### config.mk
export PLATFORM = asap7
export DESIGN_NAME = uart_tx_periph
export DESIGN_NICKNAME = d
export VERILOG_FILES = /design/src/rtl/uart_tx_periph.sv
export SDC_FILE = /design/constraint.sdc
export NUM_CORES = 1
export LEC_CHECK = 0
export ABC_CLOCK_PERIOD_IN_PS = 611
export BUFFER_PORTS_ARGS = -buffer_cell BUFx2_ASAP7_75t_R
export CELL_PAD_IN_SITES_DETAIL_PLACEMENT = 1
export CELL_PAD_IN_SITES_GLOBAL_PLACEMENT = 1
export CORE_UTILIZATION = 52
export CORNER = TC
export CTS_BUF_LIST = BUFx8_ASAP7_75t_R
export DETAILED_ROUTE_END_ITERATION = 16
export PLACE_DENSITY_LB_ADDON = 0.12
export SYNTH_ARGS = -nofsm -noshare
export SYNTH_HDL_FRONTEND = slang
export SYNTH_SLANG_ARGS = --single-unit
export TNS_END_PERCENT = 50
### constraint.sdc
# times in ps, capacitances in fF
create_clock -name clock -period 611 [get_ports clock]
set_input_delay 30.55 -clock clock [delete_from_list [all_inputs] [get_ports clock]]
set_output_delay 30.55 -clock clock [all_outputs]
set_load 10 [all_outputs]
### src/rtl/uart_tx_periph.sv
// Sequencer-driven 8N1 UART transmitter: decodes 12-bit instructions, queues bytes in a FIFO, serialises them on tx.
// State table -- IDLE: line high, pop when queued | START: start bit | DATA: 8 bits LSB first | STOP: stop bit
module uart_tx_periph #(
  parameter int          FIFO_LOG  = 3,
  parameter logic [15:0] DIV_RESET = 16'd434
) (
  input  logic        clock,
  input  logic        reset,
  input  logic [11:0] inst,
  input  logic        inst_en,
  output logic        tx,
  output logic        ready,
  output logic        busy,
  output logic        overflow
);

  localparam int DEPTH = 1 << FIFO_LOG;
  localparam logic [FIFO_LOG:0] FULL_CNT = {1'b1, {FIFO_LOG{1'b0}}};

  typedef enum logic [1:0] {IDLE, START, DATA, STOP} state_t;

  state_t               state_q, state_d;
  logic [3:0]           opcode;
  logic [7:0]           imm;
  logic                 push_req, clear, div_lo_wr, div_hi_wr;
  logic [7:0]           mem [DEPTH];
  logic [FIFO_LOG-1:0]  wr_ptr, rd_ptr;
  logic [FIFO_LOG:0]    count_q, count_d;
  logic                 full, pop, push_ok, bit_end, tx_d;
  logic [15:0]          div_q, per_q, cnt_q;
  logic [2:0]           bit_idx_q;
  logic [7:0]           shift_q;

  assign opcode    = inst[11:8];
  assign imm       = inst[7:0];
  assign push_req  = inst_en && (opcode == 4'd1);
  assign div_lo_wr = inst_en && (opcode == 4'd2);
  assign div_hi_wr = inst_en && (opcode == 4'd3);
  assign clear     = inst_en && (opcode == 4'd4);

  assign full    = (count_q == FULL_CNT);
  // A pop in the same cycle frees a slot, so a push into a full FIFO still lands.
  assign push_ok = push_req && (!full || pop);
  assign bit_end = (state_q != IDLE) && (cnt_q == per_q - 16'd1);

  assign ready = (count_q != FULL_CNT);
  assign busy  = (state_q != IDLE) || (count_q != '0);

  always_comb begin
    state_d = state_q;
    pop     = 1'b0;
    tx_d    = 1'b1;
    case (state_q)
      IDLE: begin
        if (count_q != '0) begin
          pop     = 1'b1;
          state_d = START;
        end
      end
      START: begin
        tx_d = 1'b0;
        if (bit_end) state_d = DATA;
      end
      DATA: begin
        tx_d = shift_q[0];
        if (bit_end && (bit_idx_q == 3'd7)) state_d = STOP;
      end
      STOP: begin
        if (bit_end) state_d = IDLE;
      end
      default: state_d = IDLE;
    endcase
  end

  always_comb begin
    count_d = count_q;
    if (clear)
      count_d = '0;
    else if (push_ok && !pop)
      count_d = count_q + (FIFO_LOG+1)'(1);
    else if (pop && !push_ok)
      count_d = count_q - (FIFO_LOG+1)'(1);
  end

  always_ff @(posedge clock) begin
    if (push_ok && !clear) mem[wr_ptr] <= imm;
  end

  always_ff @(posedge clock or negedge reset) begin
    if (!reset) begin
      wr_ptr   <= '0;
      rd_ptr   <= '0;
      count_q  <= '0;
      overflow <= 1'b0;
    end else begin
      count_q <= count_d;
      // CLEAR beats a simultaneous pop; the popped byte is already in the shifter.
      if (clear) begin
        wr_ptr   <= '0;
        rd_ptr   <= '0;
        overflow <= 1'b0;
      end else begin
        if (push_ok) wr_ptr <= wr_ptr + FIFO_LOG'(1);
        if (pop)     rd_ptr <= rd_ptr + FIFO_LOG'(1);
        if (push_req && !push_ok) overflow <= 1'b1;
      end
    end
  end

  always_ff @(posedge clock or negedge reset) begin
    if (!reset) begin
      div_q <= DIV_RESET;
    end else begin
      if (div_lo_wr) div_q[7:0]  <= imm;
      if (div_hi_wr) div_q[15:8] <= imm;
    end
  end

  always_ff @(posedge clock or negedge reset) begin
    if (!reset) begin
      state_q   <= IDLE;
      tx        <= 1'b1;
      cnt_q     <= '0;
      per_q     <= 16'd2;
      bit_idx_q <= '0;
      shift_q   <= '0;
    end else begin
      state_q <= state_d;
      tx      <= tx_d;
      if ((state_q == IDLE) || bit_end)
        cnt_q <= '0;
      else
        cnt_q <= cnt_q + 16'd1;
      if (pop) begin
        shift_q <= mem[rd_ptr];
        per_q   <= (div_q < 16'd2) ? 16'd2 : div_q;
      end else if ((state_q == DATA) && bit_end) begin
        shift_q <= {1'b0, shift_q[7:1]};
      end
      if (state_q == START)
        bit_idx_q <= '0;
      else if ((state_q == DATA) && bit_end)
        bit_idx_q <= bit_idx_q + 3'd1;
    end
  end

endmodule
=== After elaboration in Yosys (flattened, before gate mapping) ===
Memories as Yosys holds them, arrays and structs flattened.
Cells that the tools add are included.

* Add/subtract/negate cells: 7
* $mul: 0
* Div/mod/pow operators: 0
* $lt $le $gt $ge: 1
* Equal/unequal tests: 15
* Shift operators: 0
* Mux-type cells: 25
* Bitwise gates (word level): 0
* Reduce and logical (&&, ||, !) cells: 29

{| class="wikitable"
|+ Operators by type and width
! operator !! number
|-
| 2-to-1 mux 16 bit || 2
|-
| 2-to-1 mux 3 bit || 6
|-
| adder 16 x 1 -> 16 bit, second input constant || 1
|-
| equality test 16 bit || 1
|-
| < comparator 16 x 2 -> 1 bit, second input constant || 1
|-
| 2-to-1 mux 8 bit || 2
|-
| subtractor 16 x 1 -> 16 bit, second input constant || 1
|-
| logical AND 1 bit || 12
|-
| 2-to-1 mux 4 bit || 3
|-
| nonzero test 2 bit || 6
|-
| adder 3 x 1 -> 3 bit, second input constant || 3
|-
| equality test 4 x 2 -> 1 bit, second input constant || 2
|-
| 2-to-1 mux 2 bit || 4
|-
| != test 2 bit, second input constant || 4
|-
| case mux 2 bit (4 select lines) || 1
|-
| 2-to-1 mux 1 bit || 6
|-
| adder 4 x 1 -> 4 bit, second input constant || 1
|-
| equality test 2 bit, second input constant || 2
|-
| equality test 4 x 1 -> 1 bit, second input constant || 1
|-
| equality test 4 x 3 -> 1 bit, second input constant || 1
|-
| equality test 4 bit, second input constant || 1
|-
| zero test 1 bit || 4
|-
| != test 4 bit, second input constant || 1
|-
| AND reduction 4 bit || 1
|-
| 8 further kinds || 10
|}

* Bits in registers: 73
* Latch bits: 0
* Bits in writable memories: 64
* Bits in read-only memories: 0
* Input port bits: 15
* Output and inout port bits: 4
* Word-level logic and storage cells: 90
* Memories kept: 1

{| class="wikitable"
|+ Memory list
! name !! depth !! width !! rd ports !! clocked after Yosys merged registers in !! write ports !! RTL line !! RTL
|-
| mem || 8 || 8 || 1 || 0 || 1 || 26 || <nowiki>logic [7:0] mem [DEPTH];</nowiki>
|}

=== Logic depth before layout (Yosys ltp) ===
Gate-level depths: netlist of run 1.

* Depth in word-level cells: 10
* Mapped depth: 13
* Gate-level depth less buffers: 11

=== Worst setup path after synthesis of run 1 ===
Ideal clock, no wire load.

* Path kind: register to register
* Start point: reg state_q[1]
* End point: reg count_q[3]
* Library setup time: 8.8 ps
* Arrival time: 433.6 ps
* Required time: 602.2 ps
* Slack: 168.6 ps
* Stages on the path, launching flop included: 14
* Buffers on the path: 2
* Period minus slack after synthesis: 442.4 ps
* Cells stage by stage: DFFASRHQNx1 BUFx2 NAND2x1 AND5x1 OR2x2 BUFx2 NOR2x1 MAJx2 INVx1 FAx1 OR3x1 OA211x2 AO21x1 AO22x1

* Cells in the longest elaborated chain, start to end: 7
* Elaborated cells on any way between the ends: 11
* Those cells by class: mux (3); reduce/logical (8)

{| class="wikitable"
|+ Ends and longest elaborated chain
! item !! RTL line !! RTL
|-
| start: declaration || 22 || <nowiki>state_t state_q, state_d;</nowiki>
|-
| start signal: assignment || 128 || <nowiki>state_q <= state_d;</nowiki>
|-
| zero test 2 bit (*) || 53 || <nowiki>case (state_q)</nowiki>
|-
| 2-to-1 mux 1 bit (*) || 53 ||
|-
| logical OR 1 bit || 43 || <nowiki>assign push_ok = push_req && (!full || pop);</nowiki>
|-
| logical AND 1 bit || 43 ||
|-
| logical AND 1 bit or zero test 1 bit (tied branches) || 79, 81 ||
|-
| 2-to-1 mux 4 bit or logical AND 1 bit (tied branches) || 79, 81 ||
|-
| 2-to-1 mux 4 bit or nonzero test 3 bit (tied branches) || - ||
|-
| end signal: assignment || 96 || <nowiki>count_q <= count_d;</nowiki>
|-
| end: declaration || 28 || <nowiki>logic [FIFO_LOG:0] count_q, count_d;</nowiki>
|}

Every way passes the cells marked *; elsewhere a longest branch is shown, timed or not.
A chain may end at the register's enable or synchronous reset.

=== Final worst setup path of run 1 ===
Ends and elaborated chain as after synthesis.

==> metrics.cfg, run 1 <==
[clock_network]
cts_max_level = 4
postCtsResizedCells = 0
root_buffer = BUFx8
clkTransAtPathRegs_ps = 17
clock_tree.buffer_depth = 2
postCtsSetupBuffers = 0
numCtsBuffers = 17
clock_latency_ps = 64
clkSinkCount = 137
cts_tree = done

[drt]
wl_m2_um = 795
route.m3.wl_um = 1140
dr.pass1.iters = 4
routed-wl-m4_um = 104
drc_errors = 0
wl_per_cell_um = 2.14
vias = 6987
routed_wl_um = 2070
drtIter0Drc = 89
vias_per_cell = 7.20
ant_nets = 0

[power_and_ir_drop]
pwr_density_cell_mw_per_mm2 = 8510
p_int_w = 0.000650
switching_share_pct = 34.3
ir_drop_mv = 2.26
leakage_nw = 92.5
total_power_w = 0.000990
p_comb_share_pct = 32.4
p_clk_share_pct = 23.3
power_switching_w = 0.000340
seq_power_share_pct = 44.2

[floorplanning]
die_h_um = 16.4
core_um2 = 201
io_pins = 19
rows = 52
dieArea_um2 = 268
die_x_um = 16.4
initial_core_util_pct = 53.5

[logic_synthesis]
synth.top_cell.area_share_pct = 25.8
avgSynthCellArea_um2 = 0.135
synthFlopType = DFFASRHQNx1
yosysWarnings = 1
synth.cell_area_um2 = 107
ys_seq_elements = 137
synth_top_cell_by_area = DFFASRHQNx1
async_reset_ff_share_pct = 53.3
synthDistinctLibCells = 36
syn_inst = 795
synth-seq-area-share_pct = 43.1
synthTopCellsByArea = DFFASRHQNx1 (26%), DFFHQNx1 (17%), NAND2x1 (11%), OA21x2 (8.5%), OA211x2 (4.0%)

[finish]
fin_nets = 869
fillers = 1407
area_delta_synth_final_pct = 8.32
n_antenna_cell = 0
final_cell_mix = NAND2x1 (136), OA21x2 (89), INVx1 (73), DFFASRHQNx1 (73), TIEHIx1 (73)
layout-drive-gt1-share_pct = 28.6
final_common_cell = NAND2x1

[job]
cap_violations = 0

[critical_path]
crit_type = reg2reg
end_kind = register
rr_startpoint = state_q[1]
regToRegSetupSlack_ps = 140
path_max_fanout = 9
critPathRequiredTime_ps = 670
rr_worst_depth = 11
start_kind = register
r2r-end = count_q[3]
arrival_ps = 531

[sta]
fin_setup_tns_ps = 0
drv_slew = 0
setup_viol = 0
hold_viol = 0
fin_crit_sh_pct = 77.1
finClkSkew_ps = 5.41
max_freq_mhz = 2120
fin_crit_ps = 471
worst_hold_slack_ps = 3.04
tightest_slew_ps = 235
rsz0062_at_grt = no
slew_headroom_pct = 26.7

[grt]
grt_pass1_vias = 6947
grt_max_degree = 68
grt_overflow = 0
grt_pass1_wl_um = 3360
track_usage_pct = 9.76

[run_status]
status = completed

[worst_hold_path]
hp-class = in2async

[placement]
hpwl_um = 1470
place.gp.congestion = 0.601
port_buffers = 18

## sequential cells by signal, summed over array words and instances (netlist names)
name / cells
div_q: 16
mem: 64
count_q: 4
cnt_q: 16
per_q: 16
wr_ptr: 3
tx: 1
state_q: 2
bit_idx_q: 3
rd_ptr: 3
shift_q: 8
overflow: 1
## metal layers
layer  global-route usage (%)  vias to the layer above  share of wire (%)
M1                          -                     2723                  -
M2                       20.6                     3991                 38
M3                       22.4                      235                 55
M4                       2.05                       38                5.0
M5                       1.98                        0                1.7
M6                          0                        0                  0
M7                          0                        -                  0
## synthesized netlist by cell type (all sizes together), types with 2 or more instances
cell type and count:
NAND2 136, OA21 89, DFFASRHQN 73, INV 73, DFFHQN 64, BUF 55, OR3 38, OA211 37
AND3 35, AO21 27, AND2 26, NOR2 21, XNOR2 19, AND4 13, AOI21 13, OR2 11
XOR2 10, AND5 9, OAI21 9, OAI22 7, OR4 5, OR5 5, AO32 4, AO22 3
AO221 2, NAND3 2, NOR3 2
## power by group through the flow
stage	Combinational [W]	Sequential [W]	Clock [W]
floorplan	0.000302	0.000427	0
global placement	0.000312	0.000443	0
detailed placement	0.000319	0.000446	0
CTS	0.000321	0.000439	0.000234
global route	0.000337	0.000444	0.000241
finish	0.000321	0.000438	0.000231
## metrics by stage
stage | setup slack (ps) | std cells | cell area [um2] | util, %
6_report | 140 | 970 | 116 | 57.9
3_5_place_dp | 145 | 937 | 111 | 55.3
4_1_cts | 144 | 970 | 116 | 57.9
2_1_floorplan | 169 | 867 | 111 | -
5_1_grt | 125 | 970 | 116 | 57.9
3_3_place_gp | 156 | 937 | 111 | 55.3
## final cells by class
class | count | area [um2] | share of cell area, %
Clock inverter | 14 | 2.01 | 1.73
Timing Repair Buffer | 22 | 1.71 | 1.47
Tap cell | 104 | 3.03 | 2.61
Multi-Input combinational cell | 529 | 53.8 | 46.2
Clock buffer | 18 | 3.15 | 2.71
Inverter | 73 | 3.19 | 2.74
Tie cell | 73 | 3.19 | 2.74
Sequential cell | 137 | 46.3 | 39.8
## cell families (layout without fill, tap and decap cells)
group	Yosys count	after routing	share of synthesized area (%)
flip-flops	137	137	43.1
AND/OR/NAND/NOR	303	303	25.6
AO/OA/AOI/OAI	195	195	19.8
other	1	73	0.0407
buffers and inverters	128	127	6.80
adder cells (fa/ha/maj)	2	2	0.312
XOR/XNOR	29	29	4.33
## critical path, cell delays in order (launching register included)
cell,delay [ps]
DFFASRHQNx1,86
NAND2x1,53
AND5x1,61
OR2x2,45
NOR2x1,27
MAJx2,36
INVx1,13
FAx1,26
OR3x1,35
OA211x2,35
AO21x1,22
AO22x1,25
## timing repair
action,in CTS,in global routing
hold buffers,1,0
endpoints found under the hold margin,27,0
setup endpoints to repair,0,0
## worst max-delay path by stage
stage               cells past startpoint  slack (ps)         end        from
global route                            7         125   cnt_q[10]    per_q[1]
floorplan                              13         169  count_q[3]  state_q[1]
global placement                       11         156  count_q[3]  state_q[0]
detailed placement                      7         145   cnt_q[10]    per_q[1]
finish                                 11         140  count_q[3]  state_q[1]
CTS                                    11         144  count_q[3]  state_q[1]
Note: power is estimated with default switching activity, not from simulation.
==> run 2: changes to the inputs <==
Settings changed: ABC_AREA set to 1, ABC_CLOCK_PERIOD_IN_PS 611 to 390, CORE_UTILIZATION 52 to 47.
Clock period 611 ps to 390 ps, I/O delays scaled along.
==> run 2 against run 1 <==
  * Largest power group unchanged
  * Worst hold slack improved by 1.7 ps
  * Non-clock buffer count up 53
  * Sequential power up 24%
  * Clock power grew 54%
  * First-iteration DRC count is 85% higher
  * Flip-flop and latch count is the same
  * Combinational power down 8.1%
  * Global-route usage down 0.30 points
  * Worst setup slack worse by 130 ps
  * Critical endpoint is now shift_q[0]
==> metrics.cfg, run 2 <==
[run_status]
status = completed

[floorplanning]
die_h_um = 17.2  ; +5.0%
die_x_um = 17.2  ; +5.0%
io_pins = 19  ; unchanged
rows = 55  ; +5.8%
initial_core_util_pct = 48.3  ; -5.2 points
dieArea_um2 = 295  ; +10%
core_um2 = 225  ; +12%

[sta]
drv_slew = 0  ; unchanged
setup_viol = 0  ; unchanged
slew_headroom_pct = 19.9  ; -6.8 points
worst_hold_slack_ps = 4.71  ; +1.66 ps
hold_viol = 0  ; unchanged
fin_crit_ps = 383  ; -87.9 ps
tightest_slew_ps = 256  ; +21.7 ps
fin_crit_sh_pct = 98.3  ; +21 points
max_freq_mhz = 2610  ; +23%
rsz0062_at_grt = yes
finClkSkew_ps = 5.34  ; -0.0658 ps

[logic_synthesis]
synth.top_cell.area_share_pct = 25.5  ; -0.23 points
synth-seq-area-share_pct = 42.7  ; -0.38 points
yosysWarnings = 1  ; unchanged
syn_inst = 798  ; +0.38%
synthDistinctLibCells = 42  ; +17%
synthTopCellsByArea = DFFASRHQNx1 (26%), DFFHQNx1 (17%), NAND2x1 (8.5%), OA21x2 (7.4%), AO21x1 (7.0%)
async_reset_ff_share_pct = 53.3  ; unchanged
synth.cell_area_um2 = 108  ; +0.90%
synth_common_cells = NAND2x1 (105), AO21x1 (87), NOR2x1 (86)
avgSynthCellArea_um2 = 0.136  ; +0.52%
synthFlopType = DFFASRHQNx1
synth_top_cell_by_area = DFFASRHQNx1
synth.most_common_cell = NAND2x1
ys_seq_elements = 137  ; unchanged

[placement]
hpwl_um = 1620  ; +10%
place.gp.congestion = 0.579  ; -3.6%
port_buffers = 18  ; unchanged

[clock_network]
cts_max_level = 4  ; unchanged
root_buffer = BUFx8
clock_latency_ps = 65  ; about the same
clock_tree.buffer_depth = 2  ; unchanged
numCtsBuffers = 17  ; unchanged
clkTransAtPathRegs_ps = 17  ; about the same
cts_tree = done
clkSinkCount = 137  ; unchanged

[critical_path]
crit_type = reg2reg
cp-endpoint = shift_q[0]
arrival_ps = 428  ; -103 ps
regToRegSetupSlack_ps = 7  ; -133 ps
crit_path_start = per_q[1]
critPathRequiredTime_ps = 434  ; -236 ps
r2r-end = shift_q[0]
start_kind = register
path_max_fanout = 8  ; -1
rr_worst_depth = 13  ; +2
rr_startpoint = per_q[1]
end_kind = register

[power_and_ir_drop]
pwr_density_cell_mw_per_mm2 = 9720  ; +14%
leakage_nw = 106  ; +14%
total_power_w = 0.00119  ; +21%
ir_drop_mv = 3.06  ; +36%

[grt]
grt_pass1_vias = 6939  ; -0.12%
grt_overflow = 0  ; unchanged
grt_pass1_wl_um = 3580  ; +6.5%
grt_max_degree = 47  ; -31%
track_usage_pct = 9.46  ; -0.30 points

[drt]
routed_wl_um = 2320  ; +12%
wl_per_cell_um = 2.22  ; +4.0%
dr.pass1.iters = 3  ; -1
drtIter0Drc = 165  ; +85%
vias = 7243  ; +3.7%
ant_nets = 0  ; unchanged
drc_errors = 0  ; unchanged
vias_per_cell = 6.94  ; -3.6%

[finish]
final_cell_mix = NAND2x1 (103), AO21x1 (87), NOR2x1 (84)
largest_reg_flops = 64  ; unchanged
final_common_cell = NAND2x1
area_delta_synth_final_pct = 13.3
fin_nets = 936  ; +7.7%
layout-drive-gt1-share_pct = 27.3  ; -1.3 points
top_register = mem
n_antenna_cell = 0  ; unchanged

[worst_hold_path]
hp-class = in2async

[job]
cap_violations = 0  ; unchanged

-- run 2: per-layer routing --
layer / vias to the layer above / global-route usage, % / wire length [um]
M1: 2790 / - / -
M2: 4144 / 23.4 / 979
M3: 284 / 18.8 / 1140
M4: 25 / 2.44 / 173
M5: 0 / 1.60 / 25
M6: 0 / 0 / 0
M7: - / 0 / 0
-- run 2: critical path, cell delays in order, from the launching register on --
cell         delay, ps
DFFASRHQNx1         71
NAND2x2             34
NOR2x2              29
NAND2x2             29
INVx4               16
NAND2x2             13
XOR2x1              26
NAND2x1             17
NOR3x1              19
NAND2x2             20
OAI21x1             24
BUFx6f              31
NOR2x1              15
AOI21x1             14
-- run 2: worst min-delay path by stage --
stage,startpoint,end,slack [ps],cells past startpoint
3_3_place_gp,inst[11],overflow,56,3
6_report,reset,cnt_q[15],5,2
3_5_place_dp,inst[11],overflow,57,3
5_1_grt,inst[9],overflow,5,4
4_1_cts,reset,div_q[2],5,1
2_1_floorplan,reset,div_q[1],-7,0
-- run 2: what timing repair did --
| item | 4_1_cts | 5_1_grt |
|---|---|---|
| hold endpoints to repair | 55 | 1 |
| hold buffers | 10 | 1 |
| cloned | 0 | 2 |
| setup endpoints to repair | 14 | 23 |
| pin swaps | 1 | 11 |
| resized for setup | 1 | 6 |
| setup buffers | 0 | 14 |
-- run 2: logic make-up after synthesis --
| group | after synthesis | synth area share (%) |
|---|---|---|
| compound gates | 233 | 22.1 |
| fa+ha+maj | 2 | 0.309 |
| simple gates | 286 | 25.6 |
| other cells | 1 | 0.0403 |
| xor+xnor | 18 | 2.70 |
| flops | 137 | 42.7 |
| buf+inv | 121 | 6.47 |
-- run 2: final cells by class --
| class | instances | area [um2] |
|---|---|---|
| Tie cell | 73 | 3.19 |
| Timing Repair Buffer | 75 | 6.25 |
| Fill cell | 1540 | 102 |
| Sequential cell | 137 | 46.3 |
| Timing Repair inverter | 1 | 0.0583 |
| Tap cell | 110 | 3.21 |
| Multi-Input combinational cell | 539 | 55.3 |
| Inverter | 76 | 3.40 |
| Clock buffer | 17 | 2.97 |
| Clock inverter | 15 | 2.10 |
-- run 2: power by group --
| part | switching, W | internal [W] |
|---|---|---|
| clock network | 0.000186 | 0.000170 |
| logic | 0.000137 | 0.000159 |
| registers | 0.0000611 | 0.000480 |
-- run 2: per-stage QoR --
step                setup TNS [ps]  setup WS (ps)  instances  util (%)  cell area (um2)
finish                           0           6.60       1043      54.7              123
global route                 -36.0          -5.75       1043      54.7              123
CTS                          -1.13          -1.13       1026      53.9              121
detailed placement           -9.79          -2.37        984      51.3              115
global placement                 0           10.0        984      51.3              115
floorplan                    -10.4          -5.22        870         -              112
==> run 3: changes to the inputs <==
Settings changed: ABC_AREA 1 to 0.
==> run 3 against run 2 <==
  * The run now ends with hold timing unresolved
  * Power grew 35%
  * Count of clock-buffer cells in the layout grew 1
  * Worst setup slack gained 3.9 ps
  * Fmax grew 1.0%
  * Flip-flop and latch count is the same
  * Via count shrank 0.30%
  * First-iteration DRC count shrank 28%
  * Worst hold slack lost 7.2 ps
  * Register-to-register slack gained 4 ps
  * Critical path depth shrank 6
  * Global-route usage shrank 0.33 points
  * Clock skew grew 0.082 ps
==> metrics.cfg, run 3 (synthesized netlist as in run 1, its figures left out) <==
[floorplanning]
die_h_um = 17.1  ; -0.39%
initial_core_util_pct = 48.0  ; -0.26 points
io_pins = 19  ; unchanged
rows = 55  ; unchanged
core_um2 = 224  ; -0.36%
dieArea_um2 = 293  ; -0.78%
die_x_um = 17.1  ; -0.39%

[sta]
fin_setup_tns_ps = 0  ; unchanged
fin_crit_ps = 380  ; -3.88 ps
finClkSkew_ps = 5.43  ; +0.0824 ps
hold_viol = 2  ; +2
rsz0062_at_grt = yes
drv_slew = 0  ; unchanged
max_freq_mhz = 2630  ; +1.0%
timing.final.ws_setup_ps = 10.5  ; +3.88 ps
fin_crit_sh_pct = 97.3  ; -1.0 points
tightest_slew_ps = 190  ; -66.6 ps
worst_hold_slack_ps = -2.49  ; -7.19 ps
setup_viol = 0  ; unchanged
slew_headroom_pct = 40.7  ; +21 points

[finish]
fin_nets = 913  ; -2.5%
fillers = 1522  ; -1.2%
layout.cells.non_filler = 1020  ; -2.2%
multi_input_area_um2 = 54.1  ; -2.2%
area_delta_synth_final_pct = 13.0
largest_reg_flops = 64  ; unchanged
final_cell_mix = NAND2x1 (135), OA21x2 (89), DFFASRHQNx1 (73), TIEHIx1 (73), INVx1 (72)
final_common_cell = NAND2x1
top_register = mem
layout-drive-gt1-share_pct = 32.6  ; +5.3 points
final-seq-area_um2 = 46.3  ; unchanged
n_antenna_cell = 0  ; unchanged

[worst_hold_path]
hp-class = in2async

[clock_network]
numCtsBuffers = 17  ; unchanged
cts_max_level = 4  ; unchanged
root_buffer = BUFx8
clkTransAtPathRegs_ps = 18  ; about the same
clkSinkCount = 137  ; unchanged
cts_tree = done
clock_tree.buffer_depth = 2  ; unchanged
clock_latency_ps = 64  ; about the same
postCtsSetupBuffers = 0  ; unchanged

[run_status]
status = finished, violations left
violations = hold timing

[placement]
post-place-ws_ps = 2.89  ; +5.26 ps
hpwl_um = 1550  ; -4.2%
post-place-cells = 979  ; -0.51%
place.gp.congestion = 0.563  ; -2.8%
port_buffers = 18  ; unchanged

[drt]
ant_nets = 0  ; unchanged
vias_per_cell = 7.08  ; +1.9%
drtIter0Drc = 118  ; -28%
vias = 7221  ; -0.30%
wl_per_cell_um = 2.15  ; -3.3%
routed_wl_um = 2190  ; -5.4%
dr.pass1.iters = 3  ; unchanged
drc_errors = 0  ; unchanged

[critical_path]
arrival_ps = 424  ; -4 ps
crit_type = reg2reg
start_kind = register
r2r-end = cnt_q[15]
end_kind = register
rr_worst_depth = 7  ; -6
regToRegSetupSlack_ps = 10  ; +4 ps
critPathRequiredTime_ps = 434  ; about the same
rr_startpoint = cnt_q[2]
path_max_fanout = 5  ; -3

[grt]
grt_pass1_vias = 7001  ; +0.89%
grt_overflow = 0  ; unchanged
grt_max_degree = 68  ; +45%
track_usage_pct = 9.13  ; -0.33 points
grt_pass1_wl_um = 3510  ; -2.0%

[job]
cap_violations = 0  ; unchanged

[power_and_ir_drop]
leakage_nw = 99.8  ; -5.6%
pwr_density_cell_mw_per_mm2 = 13200  ; +36%
total_power_w = 0.00161  ; +35%
ir_drop_mv = 3.89  ; +27%

==> run 3: cell count changes in the layout (fill, tap and decap cells not counted), sizes merged, moves of 10 or more <==
cell   before  now
NOR2       88   21
NAND2     114  136
OAI21      29    9
XNOR2       3   19
AND3       23   35
AO21       87   27
OA211       9   37
NAND3      12    2
OR3        18   38
OA21       79   89
AND2       14   26
==> run 3: layout make-up <==
cell class              instances  share of cell area [%]
multi-input cells             529                    44.5
flip-flops and latches        137                    38.2
repair buffers                 66                    4.48
inverters                      73                    2.64
well taps                     110                    2.64
tie cells                      73                    2.63
clock buffers                  18                    2.59
clock inverters                14                    2.33
==> run 3: per-stage QoR <==
step,utilization (%),instance area (um2)
floorplan,-,111
global placement,51.3,115
detailed placement,51.3,115
CTS,54.3,121
global route,54.3,121
finish,54.3,121
==> run 3: worst max path at each step <==
stage                from          to  slack [ps]  cells after the start
2_1_floorplan  state_q[0]  count_q[3]        -0.2                     13
3_3_place_gp     per_q[3]    cnt_q[2]          11                      7
3_5_place_dp     per_q[1]    cnt_q[4]           3                      7
4_1_cts          per_q[3]    cnt_q[4]         0.6                      7
5_1_grt          cnt_q[2]   cnt_q[15]        -0.3                      7
6_report         cnt_q[2]   cnt_q[15]          10                      7
==> run 3: power breakdown <==
| part | leakage (nW) | internal [W] | switching [W] |
|---|---|---|---|
| sequential | 26.7 | 0.000559 | 0.000102 |
| combinational | 66.8 | 0.000309 | 0.000257 |
| clock | 6.34 | 0.000182 | 0.000196 |
==> run 3: what timing repair did <==
action / CTS / global route
hold buffers: 9 / 0
endpoints found under the hold margin: 107 / 0
setup endpoints to repair: 0 / 13
resized for setup: 0 / 1
==> run 3: layer usage <==
layer	track usage [%]	part of all wire (%)	wire (um)
M7	0	0	0
M6	0	0	0
M5	1.85	1.7	38
M4	1.94	4.7	102
M3	20.5	55	1200
M2	19.7	39	852
==> run 3: critical path: stages (launching register included) <==
cell and delay, ps:
DFFASRHQNx1 80, OR5x1 56, OR5x1 44, OR3x1 43, OR3x1 44, OR3x1 38
XOR2x2 37, AND2x4 18
